<file path="config.mk">
export PLATFORM = asap7
export DESIGN_NAME = id_ex_stage_flat
export DESIGN_NICKNAME = d
export VERILOG_FILES = /design/src/rtl/id_ex_stage_if.sv /design/src/rtl/id_ex_stage.sv /design/src/flat_wrapper.sv
export SDC_FILE = /design/constraint.sdc
export NUM_CORES = 1
export LEC_CHECK = 0
export BUFFER_PORTS_ARGS = -buffer_cell BUFx3_ASAP7_75t_R
export CORE_ASPECT_RATIO = 0.8
export CORE_MARGIN = 2
export CORE_UTILIZATION = 48
export CORNER = WC
export CTS_BUF_LIST = BUFx4_ASAP7_75t_R BUFx8_ASAP7_75t_R BUFx16f_ASAP7_75t_R
export DETAILED_ROUTE_END_ITERATION = 10
export HOLD_SLACK_MARGIN = 6.0
export PLACE_DENSITY = 0.87
export SETUP_SLACK_MARGIN = 10.0
export SYNTH_ARGS = -nofsm -noshare
export SYNTH_HDL_FRONTEND = slang
export SYNTH_SLANG_ARGS = --single-unit
</file>
<file path="constraint.sdc">
# times in ps, capacitances in fF
create_clock -name CLK -period 550 [get_ports CLK]
set_input_delay 55 -clock CLK [delete_from_list [all_inputs] [get_ports CLK]]
set_output_delay 55 -clock CLK [all_outputs]
set_load 5 [all_outputs]
</file>
<file path="src/rtl/id_ex_stage_if.sv">
// ID-to-EX boundary bundle: decode-side inputs and the latched EX-side fields.
// master = decode/upstream driver, slave = the id_ex_stage register itself.
interface id_ex_stage_if #(
    parameter int DW = 32,
    parameter int RW = 5
);
    logic          ihit;
    logic          mem_busy;
    logic          flush;
    logic [RW-1:0] rs_i;
    logic [RW-1:0] rt_i;
    logic [RW-1:0] rd_i;
    logic [5:0]    opcode_i;
    logic [5:0]    funct_i;
    logic [15:0]   imm_i;
    logic [1:0]    reg_dest_i;
    logic          uses_rt_i;
    logic          WEN_i;
    logic [DW-1:0] rdat1_i;
    logic [DW-1:0] rdat2_i;
    logic [DW-1:0] pc4_i;

    logic [RW-1:0] rs_o;
    logic [RW-1:0] rt_o;
    logic [5:0]    opcode_o;
    logic [5:0]    funct_o;
    logic [1:0]    reg_dest_o;
    logic [RW-1:0] wsel_o;
    logic          WEN_o;
    logic [15:0]   imm_o;
    logic [DW-1:0] rdat1_o;
    logic [DW-1:0] rdat2_o;
    logic [DW-1:0] pc4_o;
    logic          valid_o;
    logic          stall_o;
    logic [31:0]   bubble_cnt_o;

    modport master (
        output ihit, mem_busy, flush, rs_i, rt_i, rd_i, opcode_i, funct_i, imm_i,
               reg_dest_i, uses_rt_i, WEN_i, rdat1_i, rdat2_i, pc4_i,
        input  rs_o, rt_o, opcode_o, funct_o, reg_dest_o, wsel_o, WEN_o, imm_o,
               rdat1_o, rdat2_o, pc4_o, valid_o, stall_o, bubble_cnt_o
    );

    modport slave (
        input  ihit, mem_busy, flush, rs_i, rt_i, rd_i, opcode_i, funct_i, imm_i,
               reg_dest_i, uses_rt_i, WEN_i, rdat1_i, rdat2_i, pc4_i,
        output rs_o, rt_o, opcode_o, funct_o, reg_dest_o, wsel_o, WEN_o, imm_o,
               rdat1_o, rdat2_o, pc4_o, valid_o, stall_o, bubble_cnt_o
    );
endinterface

</file>
<file path="src/rtl/id_ex_stage.sv">
// ID/EX pipeline register with load-use stall/bubble; optional bubble counter via ID_EX_BUBBLE_CNT_EN.
// Latency: 1 advancing cycle ID->EX; stall_o is combinational from the latched load and ID indices.
// Backpressure: holds everything while ~ihit or mem_busy; flush/stall latch a zero bubble on advance.
module id_ex_stage #(
    parameter int DW = 32,
    parameter int RW = 5
) (
    input  logic        CLK,
    input  logic        RST,
    id_ex_stage_if.slave bus
);
    localparam logic [5:0] OP_LW  = 6'h23;
    localparam logic [5:0] OP_LL  = 6'h30;
    localparam logic [1:0] SEL_RT = 2'd1;
    localparam logic [1:0] SEL_31 = 2'd2;

    typedef struct packed {
        logic          valid;
        logic          wen;
        logic [5:0]    opcode;
        logic [5:0]    funct;
        logic [RW-1:0] rs;
        logic [RW-1:0] rt;
        logic [RW-1:0] wsel;
        logic [1:0]    reg_dest;
        logic [15:0]   imm;
        logic [DW-1:0] rdat1;
        logic [DW-1:0] rdat2;
        logic [DW-1:0] pc4;
    } stage_t;

    stage_t        stage_q, stage_d;
    logic          adv;
    logic          hazard;
    logic [RW-1:0] wsel_in;

    always_comb begin
        adv = bus.ihit & ~bus.mem_busy;
        // Only a valid load writing a nonzero register can starve the next instruction.
        hazard = stage_q.valid && stage_q.wen && (stage_q.wsel != '0)
              && ((stage_q.opcode == OP_LW) || (stage_q.opcode == OP_LL))
              && ((stage_q.wsel == bus.rs_i) || (bus.uses_rt_i && (stage_q.wsel == bus.rt_i)));

        case (bus.reg_dest_i)
            SEL_RT:  wsel_in = bus.rt_i;
            SEL_31:  wsel_in = RW'(31);
            default: wsel_in = bus.rd_i;
        endcase

        stage_d = stage_q;
        if (adv) begin
            if (bus.flush || hazard) begin
                stage_d = '0;
            end else begin
                stage_d.valid    = 1'b1;
                stage_d.wen      = bus.WEN_i;
                stage_d.opcode   = bus.opcode_i;
                stage_d.funct    = bus.funct_i;
                stage_d.rs       = bus.rs_i;
                stage_d.rt       = bus.rt_i;
                stage_d.wsel     = wsel_in;
                stage_d.reg_dest = bus.reg_dest_i;
                stage_d.imm      = bus.imm_i;
                stage_d.rdat1    = bus.rdat1_i;
                stage_d.rdat2    = bus.rdat2_i;
                stage_d.pc4      = bus.pc4_i;
            end
        end
    end

    always_ff @(posedge CLK) begin
        if (RST) stage_q <= '0;
        else     stage_q <= stage_d;
    end

`ifdef ID_EX_BUBBLE_CNT_EN
    logic [31:0] bubble_cnt_q, bubble_cnt_d;

    always_comb begin
        bubble_cnt_d = bubble_cnt_q;
        if (adv && (bus.flush || hazard) && (bubble_cnt_q != '1))
            bubble_cnt_d = bubble_cnt_q + 32'd1;
    end

    always_ff @(posedge CLK) begin
        if (RST) bubble_cnt_q <= '0;
        else     bubble_cnt_q <= bubble_cnt_d;
    end

    assign bus.bubble_cnt_o = bubble_cnt_q;
`else
    assign bus.bubble_cnt_o = '0;
`endif

    // A flushed ID slot is squashed upstream, so it must not also freeze the PC.
    assign bus.stall_o    = hazard & ~bus.flush;
    assign bus.valid_o    = stage_q.valid;
    assign bus.WEN_o      = stage_q.wen;
    assign bus.opcode_o   = stage_q.opcode;
    assign bus.funct_o    = stage_q.funct;
    assign bus.rs_o       = stage_q.rs;
    assign bus.rt_o       = stage_q.rt;
    assign bus.wsel_o     = stage_q.wsel;
    assign bus.reg_dest_o = stage_q.reg_dest;
    assign bus.imm_o      = stage_q.imm;
    assign bus.rdat1_o    = stage_q.rdat1;
    assign bus.rdat2_o    = stage_q.rdat2;
    assign bus.pc4_o      = stage_q.pc4;
endmodule

</file>
<file path="src/flat_wrapper.sv">
// flat-port wrapper written by rule: the top's interface ports become plain ports
module id_ex_stage_flat 
#(
    parameter int DW = 32,
    parameter int RW = 5
)
  (CLK, RST, bus_ihit, bus_mem_busy, bus_flush, bus_rs_i, bus_rt_i, bus_rd_i, bus_opcode_i, bus_funct_i, bus_imm_i, bus_reg_dest_i, bus_uses_rt_i, bus_WEN_i, bus_rdat1_i, bus_rdat2_i, bus_pc4_i, bus_rs_o, bus_rt_o, bus_opcode_o, bus_funct_o, bus_reg_dest_o, bus_wsel_o, bus_WEN_o, bus_imm_o, bus_rdat1_o, bus_rdat2_o, bus_pc4_o, bus_valid_o, bus_stall_o, bus_bubble_cnt_o);
  id_ex_stage_if #(.DW(DW), .RW(RW)) bus_i ();
  input  logic CLK;
  input  logic RST;
  input wire logic [$bits(bus_i.ihit)-1:0] bus_ihit;
  input wire logic [$bits(bus_i.mem_busy)-1:0] bus_mem_busy;
  input wire logic [$bits(bus_i.flush)-1:0] bus_flush;
  input wire logic [$bits(bus_i.rs_i)-1:0] bus_rs_i;
  input wire logic [$bits(bus_i.rt_i)-1:0] bus_rt_i;
  input wire logic [$bits(bus_i.rd_i)-1:0] bus_rd_i;
  input wire logic [$bits(bus_i.opcode_i)-1:0] bus_opcode_i;
  input wire logic [$bits(bus_i.funct_i)-1:0] bus_funct_i;
  input wire logic [$bits(bus_i.imm_i)-1:0] bus_imm_i;
  input wire logic [$bits(bus_i.reg_dest_i)-1:0] bus_reg_dest_i;
  input wire logic [$bits(bus_i.uses_rt_i)-1:0] bus_uses_rt_i;
  input wire logic [$bits(bus_i.WEN_i)-1:0] bus_WEN_i;
  input wire logic [$bits(bus_i.rdat1_i)-1:0] bus_rdat1_i;
  input wire logic [$bits(bus_i.rdat2_i)-1:0] bus_rdat2_i;
  input wire logic [$bits(bus_i.pc4_i)-1:0] bus_pc4_i;
  output wire logic [$bits(bus_i.rs_o)-1:0] bus_rs_o;
  output wire logic [$bits(bus_i.rt_o)-1:0] bus_rt_o;
  output wire logic [$bits(bus_i.opcode_o)-1:0] bus_opcode_o;
  output wire logic [$bits(bus_i.funct_o)-1:0] bus_funct_o;
  output wire logic [$bits(bus_i.reg_dest_o)-1:0] bus_reg_dest_o;
  output wire logic [$bits(bus_i.wsel_o)-1:0] bus_wsel_o;
  output wire logic [$bits(bus_i.WEN_o)-1:0] bus_WEN_o;
  output wire logic [$bits(bus_i.imm_o)-1:0] bus_imm_o;
  output wire logic [$bits(bus_i.rdat1_o)-1:0] bus_rdat1_o;
  output wire logic [$bits(bus_i.rdat2_o)-1:0] bus_rdat2_o;
  output wire logic [$bits(bus_i.pc4_o)-1:0] bus_pc4_o;
  output wire logic [$bits(bus_i.valid_o)-1:0] bus_valid_o;
  output wire logic [$bits(bus_i.stall_o)-1:0] bus_stall_o;
  output wire logic [$bits(bus_i.bubble_cnt_o)-1:0] bus_bubble_cnt_o;
  assign bus_i.ihit = bus_ihit;
  assign bus_i.mem_busy = bus_mem_busy;
  assign bus_i.flush = bus_flush;
  assign bus_i.rs_i = bus_rs_i;
  assign bus_i.rt_i = bus_rt_i;
  assign bus_i.rd_i = bus_rd_i;
  assign bus_i.opcode_i = bus_opcode_i;
  assign bus_i.funct_i = bus_funct_i;
  assign bus_i.imm_i = bus_imm_i;
  assign bus_i.reg_dest_i = bus_reg_dest_i;
  assign bus_i.uses_rt_i = bus_uses_rt_i;
  assign bus_i.WEN_i = bus_WEN_i;
  assign bus_i.rdat1_i = bus_rdat1_i;
  assign bus_i.rdat2_i = bus_rdat2_i;
  assign bus_i.pc4_i = bus_pc4_i;
  assign bus_rs_o = bus_i.rs_o;
  assign bus_rt_o = bus_i.rt_o;
  assign bus_opcode_o = bus_i.opcode_o;
  assign bus_funct_o = bus_i.funct_o;
  assign bus_reg_dest_o = bus_i.reg_dest_o;
  assign bus_wsel_o = bus_i.wsel_o;
  assign bus_WEN_o = bus_i.WEN_o;
  assign bus_imm_o = bus_i.imm_o;
  assign bus_rdat1_o = bus_i.rdat1_o;
  assign bus_rdat2_o = bus_i.rdat2_o;
  assign bus_pc4_o = bus_i.pc4_o;
  assign bus_valid_o = bus_i.valid_o;
  assign bus_stall_o = bus_i.stall_o;
  assign bus_bubble_cnt_o = bus_i.bubble_cnt_o;
  id_ex_stage #(.DW(DW), .RW(RW)) u_core (.CLK(CLK), .RST(RST), .bus(bus_i));
endmodule
</file>
==> results.txt <==
----------------------------------------------------
[Run status]
  Result of the run ... finished with violations
  Violations in the final reports ... setup timing

[Routing]
  Number of violations reported at the end of detailed-routing iteration 0 ... 232
  DR DRC count ... 0
  Vias after detailed routing ... 9653
  Final routed wire length divided by cell count ... 2.46 um
  Total Routed Length ... 3810 um
  M2 Wirelength ... 1090 um
  M4 routed wirelength ... 661 um
  Number of vias per cell after detailed routing ... 6.22
  Number of nets with antenna violations after detailed routing ... 0
  Routed length on M3 ... 1820 um
  Length of the first detailed-routing pass in iterations ... 4

[Setup path]
  Worst path max stage delay ... 99 ps
  CP Buf/Inv Count ... 1
  Crit path required time ... 495 ps
  Crit path max-delay family ... simple AND/OR/NAND/NOR gates
  Series of cell instances along the critical path ... XOR2x2, AND5x2, AOI21x1, OR3x1, NOR2x1, BUFx3
  Start-to-end type of the worst setup path ... reg -> out
  Beginning of the critical path ... u_core.bus.wsel_o[3]
  Startpoint Class ... flop
  FF-to-FF Start ... u_core.bus.wsel_o[3]
  Maximum net fanout on the critical path ... 4
  Critical Path End Type ... output pin
  Data arrival at the endpoint of the critical path ... 500 ps
  Slowest cell on the critical path ... DFFHQNx1
  Reg-to-reg slack, setup ... 4 ps

[Floorplan]
  Placeable core area ... 172 um2
  DIE HEIGHT ... 16.0 um
  Horizontal die dimension ... 19.0 um
  Starting density of the core ... 49.8%
  Floorplan die area ... 303 um2
  Count of standard-cell rows ... 43
  Boundary Pins ... 324

[Layout]
  Storage cell area ... 41.7 um2
  Commonest cells after routing, fill and taps aside ... BUFx2, BUFx3, INVx1
  Commonest non-fill, non-tap cell in the layout ... BUFx2
  Post-layout nets ... 1601
  Antenna cell count ... 0
  Filler Cells Inserted ... 486
  Multi-input logic area ... 31.8 um2
  Area added between synthesis and finish ... 77.1%
  Layout cell share with drive strength beyond 1 ... 62.7%
  Post-layout util ... 88.2%

[Logic synthesis]
  Sequential share of the synthesized area ... 48.6%
  Synthesized flop and latch total ... 143
  Syn avg cell area ... 0.125 um2
  Cell area after technology mapping ... 85.9 um2
  Number of cells produced by synthesis ... 685
  Count of warnings emitted by yosys ... 1
  Unique masters post-synth ... 21

[CTS]
  Clock Tree Buf Depth ... 2
  Number of H-tree levels ... 4
  Num Clock Sinks ... 143
  Clock tree from TritonCTS ... done
  Cts bufs inserted ... 17
  Worst-path clk slew ... 21 ps
  Clock Latency Late Sink ... 158 ps
  Clock tree root buffer cell ... BUFx4

[STA]
  Aggregate negative setup slack ... -4.68 ps
  Layout Skew ... 13.8 ps
  Post-route minimum period ... 555 ps
  Final Cycle Share ... 101%
  Slack of the critical path ... -4.68 ps
  Highest attainable clock frequency ... 1800 MHz
  Number of hold violations in the final report ... 0
  Max_slew headroom ... 34.7%
  Final setup violation count ... 1
  Fin. max-slew vios ... 0
  Slew of the pin with the lowest slew margin ... 209 ps
  Setup repair after global routing missed its margin ... true

[Global route]
  Global-route wire length before repair ... 4290 um
  Remaining Overflow, GRT ... 0
  Overall fraction of global-route tracks in use ... 11.3%
  Via count of the first global-routing pass ... 7678
  Largest net degree at the start of global routing ... 74

[Pwr]
  Part of the total power dissipated in combinational logic ... 18.9%
  Switching power share of the total ... 26.5%
  Pwr/cell area ... 4540 nW/um2
  Largest voltage drop on the vdd net ... 2.96 mV
  Clock Power Share ... 43.4%
  Net Sw Power ... 183 uW
  Pleak ... 2.43 uW
  Proportion of power drawn by flip-flops and latches ... 37.8%
  Internal power ... 505 uW

[Placement]
  Minimum setup slack after placement ... 96.8 ps
  Final GP Congestion ... 0.564
  Half-perimeter wire length after detailed placement ... 1940 um
  Quantity of I/O buffers inserted on ports ... 291

[Min path]
  Start point of the worst hold path ... bus_pc4_i[12]
  Worst min path class ... in -> reg

[Job]
  Max-cap violation count ... 0

----------------------------------------------------
## layout make-up
cell class,instances,area share [%]
inverter,147,4.24
tap,86,1.65
clock inverter,12,0.710
clock buffer,19,3.62
timing repair buffer,781,40.6
multi-input combinational,331,20.9
sequential,143,27.4
tie,32,0.921
## Yosys cell counts
master / number / area [um2]
OAI21x1: 1 / 0.117
OR3x1: 5 / 0.437
TIELOx1: 1 / 0.0437
DFFHQNx1: 143 / 41.7
AND2x2: 7 / 0.612
NOR2x1: 145 / 12.7
AO21x2: 80 / 8.16
AOI21x1: 1 / 0.117
NAND2x1: 2 / 0.175
BUFx2: 54 / 3.94
OA22x2: 5 / 0.729
BUFx12f: 9 / 2.36
AND5x1: 3 / 0.350
OR4x1: 2 / 0.204
INVx1: 146 / 6.39
XOR2x2: 9 / 1.44
OA31x2: 1 / 0.219
AO21x1: 68 / 5.95
INVx2: 1 / 0.0583
OA21x2: 1 / 0.102
AND3x1: 1 / 0.0875
## through the flow
| stage | power, uW | hold slack, ps | instances | cell area, um2 |
|---|---|---|---|---|
| CTS | 659 | -69.5 | 1300 | 134 |
| finish | 690 | 10.9 | 1551 | 152 |
| floorplan | 320 | 63.9 | 716 | 87.2 |
| global route | 702 | 6.81 | 1551 | 152 |
| global placement | 351 | 91.1 | 1044 | 110 |
| detailed placement | 352 | 91.5 | 1044 | 110 |
## worst paths after layout
kind | to | cells after the start
worst max-delay path | bus_stall_o | 6
worst min-delay path | u_core.bus.pc4_o[12] | 5
worst max register to register | u_core.bus.rdat1_o[8] | 9
worst min register to register | u_core.bus.rt_o[2] | 3
## sequential cells by signal (all words and copies together) (netlist names)
signal and cells:
u_core.bus.WEN_o 1, u_core.bus.rs_o 5, u_core.bus.rt_o 5, u_core.bus.funct_o 6, u_core.bus.wsel_o 5, u_core.bus.reg_dest_o 2
u_core.bus.pc4_o 32, u_core.bus.rdat2_o 32, u_core.bus.rdat1_o 32, u_core.bus.opcode_o 6, u_core.bus.valid_o 1, u_core.bus.imm_o 16
## worst min-delay path, stage by stage
cell and delay (ps):
BUFx2 24, BUFx3 24, BUFx2 26, AO21x1 29, BUFx2 28
## cells by family (layout without fill, tap and decap cells)
| family | Yosys count | after routing | synth area share (%) |
|---|---|---|---|
| AOI/OAI and AO/OA | 157 | 157 | 17.9 |
| xor gates and xnor gates | 9 | 9 | 1.68 |
| buffers and inverters | 210 | 959 | 14.8 |
| DFF | 143 | 143 | 48.6 |
| other | 1 | 32 | 0.0509 |
| and+or+nand+nor | 165 | 165 | 16.9 |
## routing by layer
layer / part of all wire (%) / vias up / GRT usage [%]
M4: 17 / 208 / 8.12
M6: 0.026 / 0 / 0
M3: 48 / 1038 / 21.2
M7: 0 / - / 0
M2: 29 / 4865 / 20.8
M5: 6.4 / 2 / 5.58
M1: - / 3540 / -
## power by group through the flow
stage                     registers [uW]  clock network [uW]  logic [uW]
after floorplan                      267                   0        52.9
after global placement               268                   0        83.5
after detailed placement             268                   0        84.0
after CTS                            260                 297         103
after global routing                 261                 307         134
final                                261                 299         130
## what timing repair did
item / CTS / global route
endpoints found under the setup margin: 1 / 1
setup buffers: 8 / 1
pin swaps: 7 / 7
resized for setup: 2 / 1
cloned: 0 / 0
hold buffers: 217 / 250
hold endpoints to repair: 143 / 107
Power figures use the tool's default switching activity.
